$ cat config.mk
export PLATFORM = ihp-sg13g2
export DESIGN_NAME = recv
export DESIGN_NICKNAME = d
export VERILOG_FILES = /design/src/rtl/recv_pkg.sv /design/src/rtl/rx_sync.sv /design/src/rtl/recv.sv
export SDC_FILE = /design/constraint.sdc
export NUM_CORES = 1
export LEC_CHECK = 0
export ABC_AREA = 0
export BUFFER_PORTS_ARGS = -buffer_cell sg13g2_buf_2
export CORE_UTILIZATION = 40
export DETAILED_ROUTE_END_ITERATION = 6
export PLACE_DENSITY_LB_ADDON = 0.12
export SYNTH_ARGS = -nofsm -noshare
export SYNTH_HDL_FRONTEND = slang
export SYNTH_HIERARCHICAL = 1
export SYNTH_SLANG_ARGS = --single-unit
$ cat constraint.sdc
create_clock -name clock -period 1.35 [get_ports clock]
set_input_delay 0.135 -clock clock [delete_from_list [all_inputs] [get_ports clock]]
set_output_delay 0.135 -clock clock [all_outputs]
set_load 0.02 [all_outputs]
$ cat src/rtl/recv_pkg.sv
// recv_pkg: shared frame geometry, parity sense and FSM encoding for the UART receiver
package recv_pkg;
    localparam int DATA_BITS = 128;
    localparam int OVERSAMPLE = 16;
    localparam logic PARITY_ODD = 1'b1;
    typedef enum logic [2:0] {IDLE, START, DATA, PARITY, STOP} state_t;
endpackage

$ cat src/rtl/rx_sync.sv
// rx_sync: two-flop synchronizer for the asynchronous serial line, idles high
module rx_sync (
    input  logic clock,
    input  logic reset,
    input  logic d_i,
    output logic q_o
);
    logic [1:0] sync_q;
    // shift the raw line through two flops; reset to the idle (mark) level
    always_ff @(posedge clock) sync_q <= reset ? 2'b11 : {sync_q[0], d_i};
    assign q_o = sync_q[1];
endmodule

$ cat src/rtl/recv.sv
// recv: oversampling UART receiver with odd parity, frame checks and a done level for the sender's ack slot
module recv #(
    parameter int DATA_BITS  = recv_pkg::DATA_BITS,
    parameter int OVERSAMPLE = recv_pkg::OVERSAMPLE
) (
    input  logic                 clock,
    input  logic                 reset,
    input  logic                 UART_RX,
    output logic [DATA_BITS-1:0] outval,
    output logic                 rx_done,
    output logic                 rx_valid,
    output logic                 parity_err,
    output logic                 frame_err
);
    import recv_pkg::*;
    localparam int TW = $clog2(OVERSAMPLE);
    localparam int BW = $clog2(DATA_BITS) + 1;
    logic                 rx_s;
    state_t               state_q, state_d;
    logic [TW-1:0]        tick_q, tick_d;
    logic [BW-1:0]        bit_q, bit_d;
    logic [DATA_BITS-1:0] shift_q, shift_d, out_q, out_d;
    logic                 par_q, par_d, pok_q, pok_d;
    logic                 done_q, done_d, valid_q, valid_d, perr_q, perr_d, ferr_q, ferr_d;
    logic                 samp;

    rx_sync u_sync (.clock(clock), .reset(reset), .d_i(UART_RX), .q_o(rx_s));

    assign samp = (tick_q == TW'(OVERSAMPLE - 1));

    // next-state and datapath: start is confirmed at mid-bit, later bits sampled once per bit period
    always_comb begin
        state_d = state_q;
        tick_d  = tick_q + 1'b1;
        bit_d   = bit_q;
        shift_d = shift_q;
        par_d   = par_q;
        pok_d   = pok_q;
        out_d   = out_q;
        done_d  = done_q;
        valid_d = 1'b0;
        perr_d  = perr_q;
        ferr_d  = ferr_q;
        case (state_q)
            IDLE: begin
                tick_d = '0;
                if (!rx_s) state_d = START;
            end
            START: begin
                if (tick_q == TW'(OVERSAMPLE / 2 - 1)) begin
                    tick_d  = '0;
                    state_d = rx_s ? IDLE : DATA;
                    if (!rx_s) begin
                        bit_d  = '0;
                        par_d  = 1'b0;
                        done_d = 1'b0;
                        perr_d = 1'b0;
                        ferr_d = 1'b0;
                    end
                end
            end
            DATA: begin
                if (samp) begin
                    tick_d  = '0;
                    shift_d = {rx_s, shift_q[DATA_BITS-1:1]};
                    par_d   = par_q ^ rx_s;
                    bit_d   = bit_q + 1'b1;
                    if (bit_q == BW'(DATA_BITS - 1)) state_d = PARITY;
                end
            end
            PARITY: begin
                if (samp) begin
                    tick_d  = '0;
                    pok_d   = ((par_q ^ rx_s) == PARITY_ODD);
                    state_d = STOP;
                end
            end
            STOP: begin
                if (samp) begin
                    tick_d  = '0;
                    state_d = IDLE;
                    if (!rx_s) ferr_d = 1'b1;
                    else if (!pok_q) perr_d = 1'b1;
                    else begin
                        out_d   = shift_q;
                        valid_d = 1'b1;
                        done_d  = 1'b1;
                    end
                end
            end
            default: state_d = IDLE;
        endcase
    end

    // state and output registers; reset overrides everything
    always_ff @(posedge clock) begin
        if (reset) begin
            state_q <= IDLE;
            tick_q  <= '0;
            bit_q   <= '0;
            shift_q <= '0;
            par_q   <= 1'b0;
            pok_q   <= 1'b0;
            out_q   <= '0;
            done_q  <= 1'b0;
            valid_q <= 1'b0;
            perr_q  <= 1'b0;
            ferr_q  <= 1'b0;
        end else begin
            state_q <= state_d;
            tick_q  <= tick_d;
            bit_q   <= bit_d;
            shift_q <= shift_d;
            par_q   <= par_d;
            pok_q   <= pok_d;
            out_q   <= out_d;
            done_q  <= done_d;
            valid_q <= valid_d;
            perr_q  <= perr_d;
            ferr_q  <= ferr_d;
        end
    end

    assign outval     = out_q;
    assign rx_done    = done_q;
    assign rx_valid   = valid_q;
    assign parity_err = perr_q;
    assign frame_err  = ferr_q;
endmodule

* Word level (Yosys, flattened, before mapping)
Cells that the tools add are included.
** Cells by class
- Add/sub/neg operators :: 2
- Equality and inequality tests :: 18
- Mux-type cells :: 31
- Bitwise logic cells :: 4
- Reductions and logical operators :: 13
** Operator list (number)
- two-way mux 8 bit :: 3
- inequality test 2 bit (second input constant) :: 10
- two-way mux 3 bit :: 6
- AND reduction 6 bit :: 3
- one-hot mux 8 bit (2 select lines) :: 1
- one-hot mux 3 bit (5 select lines) :: 1
- two-way mux 1 bit :: 12
- one-hot mux 4 bit (3 select lines) :: 1
- adder 8 x 1 -> 8 bit (second input constant) :: 1
- == test 8 x 7 -> 1 bit (second input constant) :: 1
- two-way mux 4 bit :: 2
- one-hot mux 1 bit (2 select lines) :: 4
- AND reduction 4 bit :: 2
- == test 3 x 2 -> 1 bit (second input constant) :: 2
- AND reduction 5 bit :: 1
- adder 4 x 1 -> 4 bit (second input constant) :: 1
- == test 4 x 3 -> 1 bit (second input constant) :: 1
- == test 4 bit (second input constant) :: 1
- AND reduction 2 bit :: 2
- nonzero test 2 bit :: 2
- OR reduction 4 bit :: 1
- == test 3 x 1 -> 1 bit (second input constant) :: 1
- == test 3 bit (second input constant) :: 1
- zero test 3 bit :: 1
- other kinds (5) :: 7
** Word-level totals
- Register bits :: 279
- Bits of input ports :: 3
- Output and inout port bits :: 132
- Word-level logic and storage cells :: 80

* Depth between registers and ports, before layout
Gate-level depths: netlist of the first run.
- Depth in word-level cells :: 4
- Depth in mapped cells :: 9
- Depth with buffers taken out :: 5

* Modules after synthesis
The synthesis of the first run kept the hierarchy.
** Modules (own cells, without submodules)
- recv :: times used 1, cells each 1251, area an instance 23491.0 µm², sequential area each 13569.9 µm²
- rx_sync :: times used 1, cells each 5, area an instance 123.4 µm², sequential area each 98.0 µm²

* Worst setup path after synthesis of the first run
OpenSTA, ideal clock, no wires.
- Path type :: register -> register
- Start :: register tick_q[3]
- End :: register out_q[100], in the netlist outval[100]
- Data arrival time :: 1.084 ns
- Slack :: 0.138 ns
- Cell stages (with the launch flop) :: 10
- Cell sequence :: dfrbpq_1 > buf_16 > and4_1 > buf_8 > and4_1 > buf_8 > buf_16 > buf_16 > nand2_2 > a21oi_2
** On the way
- Longest elaborated chain between the ends :: 2
** RTL lines
- start, declared :: RTL line recv.sv:20 : logic [TW-1:0] tick_q, tick_d;
- start signal, assigned :: RTL line recv.sv:111 : tick_q <= tick_d;
- == test 4 bit :: RTL line recv.sv:29 : assign samp = (tick_q == TW'(OVERSAMPLE - 1));
- AND reduction 4 bit (no line)
- end signal, assigned :: RTL line recv.sv:116 : out_q <= out_d;
- end, declared :: RTL line recv.sv:22 : logic [DATA_BITS-1:0] shift_q, shift_d, out_q, out_d;
Every way passes these cells.
A chain may end at the register's enable or synchronous reset.

* Worst setup path in the final report of the first run
- Start :: register tick_q[2]
- End :: register shift_q[115]
** On the way
- Longest elaborated chain between the ends :: 2
** RTL lines
- == test 4 bit :: RTL line recv.sv:29
- AND reduction 2 bit (no line)
- end signal, assigned :: RTL line recv.sv:113 : shift_q <= shift_d;
- end, declared :: RTL line recv.sv:22
Every way passes these cells.

==> flow_summary.toml, run 1 <==
[placed_design]
gp_congestion = 0.485
hpwl_mm = 29.1
port_buffers = 134
post-place-ws_ns = -0.00309
dpl.cell_count = 1739

[logic_synthesis]
synth_warnings = 4
synth_area_leaders = "dfrbpq_1 58%, nand2_1 13%, a21oi_1 6.6%"
synthCells = 1256
post-synth-top-area-cell = "dfrbpq_1"
syn-cell-area_um2 = 23600
netlist-cell-type-count = 35
yosysTopAreaCellShare = 0.579
yosysMostFrequentCell = "nand2_1"
netlist_top_cells_count = "416 x nand2_1, 279 x dfrbpq_1, 172 x a21oi_1"
synth_ff_type = "dfrbpq_1"
synth.avg_cell_area_um2 = 18.8
ys_seq_area_frac = 0.579
ys_ff_latch = 279

[timing]
setup_viol = 0
report.final.hold_viol_count = 0
slew_violations = 0
rsz0062_at_grt = "false"
final.setup.worst_slack_ns = 0.105
skew_ns = 0.0133
tns_ns = 0
min_period_over_period = 0.922
fmax_mhz = 803
worstMarginPinSlew_ns = 0.286
slew_headroom = 0.886
fin_crit_ns = 1.25
drv_fanout = 0

[floorplan]
initial_core_util = 0.409
fp-row-count = 63
dieArea_um2 = 77300
nWellTaps = 0
pin_count = 135
core-area_um2 = 57700
fp.dieH_um = 278
dieWidth_um = 278

[global_route]
grt_pass1_wl_mm = 61.6
grt_pass1_vias = 9915
grt_max_degree = 9
grt-ovfl-total = 0
grt_use_total = 0.0654
antenna_found_initial = 0

[power_and_ir_drop]
power_density_nw_per_um2 = 650
p_leak_nw = 1960
power_frac_seq = 0.600
finalPower_mw = 18.7
comb_power_share = 0.013
peakVddDrop_mv = 10.9
clkPwrFrac = 0.387
power_switching_mw = 2.66
p_sw_frac = 0.142
p_int_mw = 16.0

[finish]
finalNetCount = 1794
multi_input_area_um2 = 7910
final_cells = 1795
syn_to_final_growth_pct = 21.8
antenna_cells = 0
final-seq-area_um2 = 13700
fillCellCount = 3332
drive_gt1_frac = 0.258

[route]
drt_wl_total_mm = 38.3
avgViaCountPerCell = 5.04
route.detailed.drc = 0
vias = 9052
top_layer = "Metal4"
drtAntennaViolNets = 0
wl_metal2_mm = 20.3
drtIter0Drc = 303
wl_metal3_mm = 17.8
drtPass1Iterations = 6
route.metal4.wl_um = 185
wl_per_cell_um = 21.3

[run_status]
status = "finished clean"

[clock_network]
clkSinkCount = 279
cts_made_buffers = 44
htreeDepth = 3
clk_pin_slew_ns = 0.03
cts_tree = "done"
cts_root_buffer = "buf_8"
clk_latency_ns = 0.30
clockBufferDepth = 3

[setup_path]
cp-start-kind = "flop"
path_class = "reg -> reg"
worstPathMaxFanout = 7
worstPathArrival_ns = 1.41
required_ns = 1.52
cp-end-kind = "flop"
r2r-start = "tick_q[2]$_SDFF_PP0_"
crit_path_start = "tick_q[2]$_SDFF_PP0_"

[job]
maxCapViolations = 0

[worst_hold_path]
holdCritStartpoint = "reset"
hp-class = "in -> reg"
==> registers in the layout, summed over array words and instances (netlist names) <==
name           flops
shift_q          128
frame_err          1
tick_q             4
rx_done            1
par_q              1
rx_valid           1
u_sync/sync_q      2
bit_q              8
state_q            3
pok_q              1
parity_err         1
outval           128
==> metal layers <==
metal,vias to the layer above,global-route usage
Metal5,-,0
Metal4,0,0
Metal3,35,0.112
Metal2,3895,0.153
Metal1,5122,-
==> placed cells by master, fill, tap and decap left out, drive strengths merged, types with 3 or more instances in the layout <==
master,Yosys,layout
a21oi,272,272
and2,3,3
and4,3,3
buf,101,361
dfrbpq,279,279
inv,8,9
nand2,516,516
nand2b,4,4
nand3,5,5
nand3b,4,4
nand4,5,5
nor2,14,14
nor2b,5,5
nor3,10,10
o21ai,11,11
tiehi,2,279
==> repair_timing <==
item,in CTS,in global routing
setup buffers,0,5
pin swaps,0,4
hold buffers,1,0
resized for setup,1,6
endpoints found under the setup margin,2,159
hold endpoints to repair,1,0
==> final timing paths <==
path	endpoint	slack [ns]	cells after the start
setup reg to reg	shift_q[115]$_SDFFE_PP0P_	0.10	7
hold / removal	outval[50]$_SDFFE_PP0P_	0.19	3
hold reg to reg	frame_err$_SDFFE_PP0P_	0.28	2
setup / recovery	shift_q[115]$_SDFFE_PP0P_	0.10	7
==> area by class of cell <==
class | count | share of cell area
sequential | 279 | 0.475
multi-input combinational | 866 | 0.275
inverter | 8 | 0.00170
tie | 279 | 0.0704
timing repair buffer | 313 | 0.107
clock buffer | 49 | 0.0705
clock inverter | 1 | 0.000189
==> critical path: stages (launching register included) <==
cell	delay [ns]
dfrbpq_1	0.20
and4_2	0.21
and3_2	0.25
buf_8	0.12
buf_4	0.11
buf_4	0.11
nand2_1	0.05
a21oi_1	0.07
==> power groups by stage <==
stage	sequential (mW)	combinational (mW)	clock, mW
floorplan	11.3	0.167	0
global placement	11.3	0.232	0
detailed placement	11.3	0.231	0
CTS	11.2	0.234	7.38
global route	11.2	0.278	7.69
finish	11.2	0.240	7.24
==> cells by family after synthesis <==
group / Yosys count / share of synthesized area
compound gates: 286 / 0.133
xor+xnor: 3 / 0.00184
buf+inv: 109 / 0.0858
flops: 279 / 0.579
mux: 1 / 0.000768
other cells: 2 / 0.000615
simple gates: 576 / 0.199
==> through the flow <==
step                      area (um^2)  hold slack [ns]  utilization
after floorplan                 25600            0.240            -
after global placement          26600            0.273        0.461
after detailed placement        26600            0.279        0.461
after CTS                       28700            0.176        0.497
after global routing            28800            0.188        0.498
final                           28800            0.188        0.498
Note: power is estimated with default switching activity, not from simulation.
==> inputs of run 2 (changes only) <==
--- a/config.mk
+++ b/config.mk
@@ -7,6 +7,8 @@
 export LEC_CHECK = 0
 export ABC_AREA = 0
 export BUFFER_PORTS_ARGS = -buffer_cell sg13g2_buf_2
+export CELL_PAD_IN_SITES_DETAIL_PLACEMENT = 1
+export CELL_PAD_IN_SITES_GLOBAL_PLACEMENT = 1
 export CORE_UTILIZATION = 40
 export DETAILED_ROUTE_END_ITERATION = 6
 export PLACE_DENSITY_LB_ADDON = 0.12
==> run 2 against run 1 <==
Compared with the run above:
- die area stayed put
- clock skew rose by 0.0022 ns
- sequential power about the same
- fmax down 4.3%
- clock power barely moved
- sequential share of layout area up 0.078 points
- via count grew 0.75%
- combinational power rose by 6%
- final cell count down 0.45%
- hold slack improved by 0.039 ns
- non-clock buffer count shrank 8
- setup slack got worse by 0.056 ns
==> flow_summary.toml, run 2 (same netlist as run 1, synthesis figures left out) <==
[run_status]
status = "finished clean"

[timing]
setup_viol = 0
min_period_over_period = 0.964
slew_violations = 0
drv_fanout = 0
worstMarginPinSlew_ns = 0.250
fmax_mhz = 768
fin_crit_ns = 1.30
slew_headroom = 0.900
report.final.hold_viol_count = 0
skew_ns = 0.0155

[route]
drtIter0Drc = 280
drtPass1Iterations = 4
vias = 9120
drt_wl_total_mm = 41.6
avgViaCountPerCell = 5.10
drtAntennaViolNets = 0
wl_per_cell_um = 23.3
route.detailed.drc = 0

[setup_path]
worstPathArrival_ns = 1.47
cp-end-kind = "flop"
path_class = "reg -> reg"
cp-start-kind = "flop"
r2r_end = "shift_q[101]$_SDFFE_PP0P_"
required_ns = 1.52
r2r.worst_path.cells = 7
reg2reg_setup_slack_ns = 0.05
worstPathMaxFanout = 8
r2r-start = "tick_q[1]$_SDFF_PP0_"
crit_path_start = "tick_q[1]$_SDFF_PP0_"

[global_route]
grt_use_total = 0.0707
grt_max_degree = 9
grt_pass1_wl_mm = 66.4
grt-ovfl-total = 0
antenna_found_initial = 0
grt_pass1_vias = 10253

[clock_network]
clk_pin_slew_ns = 0.03
clk_latency_ns = 0.31
htreeDepth = 3
clockBufferDepth = 3
clkSinkCount = 279
cts_tree = "done"
cts_made_buffers = 44
cts_root_buffer = "buf_8"

[finish]
mostFrequentLayoutCell = "nand2_1"
drive_gt1_frac = 0.259
final_cell_mix = "416 x nand2_1, 279 x dfrbpq_1, 279 x tiehi, 172 x a21oi_1, 163 x buf_2"
final_cells = 1787
antenna_cells = 0
syn_to_final_growth_pct = 21.6
fillCellCount = 3846
final-seq-area_um2 = 13700
multi_input_area_um2 = 7910
finalNetCount = 1786

[power_and_ir_drop]
p_leak_nw = 1810
peakVddDrop_mv = 47.5
power_density_nw_per_um2 = 651
finalPower_mw = 18.7

[worst_hold_path]
hp-class = "in -> reg"
holdPathStages = 3
holdCritStartpoint = "reset"
min_to = "shift_q[64]$_SDFFE_PP0P_"

[floorplan]
fp.dieH_um = 278
fp-row-count = 63
pin_count = 135
core-area_um2 = 57700
initial_core_util = 0.409
dieArea_um2 = 77300
dieWidth_um = 278
nWellTaps = 0

[placed_design]
hpwl_mm = 31.8
dpl.cell_count = 1730
gp_congestion = 0.485
port_buffers = 134

[job]
maxCapViolations = 0
-- run 2: changes by cell type in the layout (fill, tap and decap cells not counted), sizes merged --
cell  before  now
buf      361  353
-- run 2: routing by layer --
layer | GRT usage | part of all wire | up-vias | wire [um]
Metal5 | 0 | 0 | - | 0
Metal2 | 0.180 | 0.58 | 3991 | 24000
Metal3 | 0.109 | 0.42 | 26 | 17500
Metal4 | 0 | 0.0035 | 0 | 147
Metal1 | - | - | 5103 | -
-- run 2: how the worst max path moves through the flow --
stage,end,slack (ns),depth (start not counted)
after global placement,shift_q[111]$_SDFFE_PP0P_,-0.02,6
after floorplan,outval[100]$_SDFFE_PP0P_,0.14,9
final,shift_q[101]$_SDFFE_PP0P_,0.05,7
after CTS,outval[122]$_SDFFE_PP0P_,0.01,6
after global routing,shift_q[20]$_SDFFE_PP0P_,-0.008,7
after detailed placement,shift_q[109]$_SDFFE_PP0P_,-0.06,6
-- run 2: final cells by class --
| cell class | instances | area share |
|---|---|---|
| multi-input combinational | 866 | 0.276 |
| clock buffer | 49 | 0.0706 |
| timing repair buffer | 305 | 0.105 |
| inverter | 8 | 0.00171 |
| sequential | 279 | 0.476 |
| clock inverter | 1 | 0.000190 |
| tie | 279 | 0.0705 |
-- run 2: per-stage QoR --
stage                     setup WS [ns]  TNS [ns]  utilization  hold WS [ns]  area (um^2)
after global placement          -0.0209    -0.129        0.460         0.275        26600
after CTS                        0.0103         0        0.496         0.204        28600
final                            0.0486         0        0.497         0.227        28700
after global routing           -0.00831   -0.0308        0.497         0.227        28700
after detailed placement        -0.0592     -1.44        0.460         0.279        26600
after floorplan                   0.138         0            -         0.240        25600
-- run 2: repair_timing --
action                                  in CTS  in global routing
pin swaps                                    2                  3
resized for setup                            0                 12
setup buffers                                3                  3
endpoints found under the setup margin      84                137
endpoints found under the hold margin        1                  0
hold buffers                                 1                  0
-- run 2: report_power, final --
part	total [mW]	switching, mW	internal [mW]
Sequential	11.2	0.00307	11.2
Combinational	0.255	0.205	0.0493
Clock	7.24	2.46	4.78
-- run 2: worst max-delay path, cell delays in order, from the launching register on --
cell	delay (ns)
dfrbpq_1	0.21
and4_2	0.24
and3_2	0.21
buf_8	0.10
buf_2	0.10
buf_2	0.14
nand2_1	0.09
a21oi_1	0.08
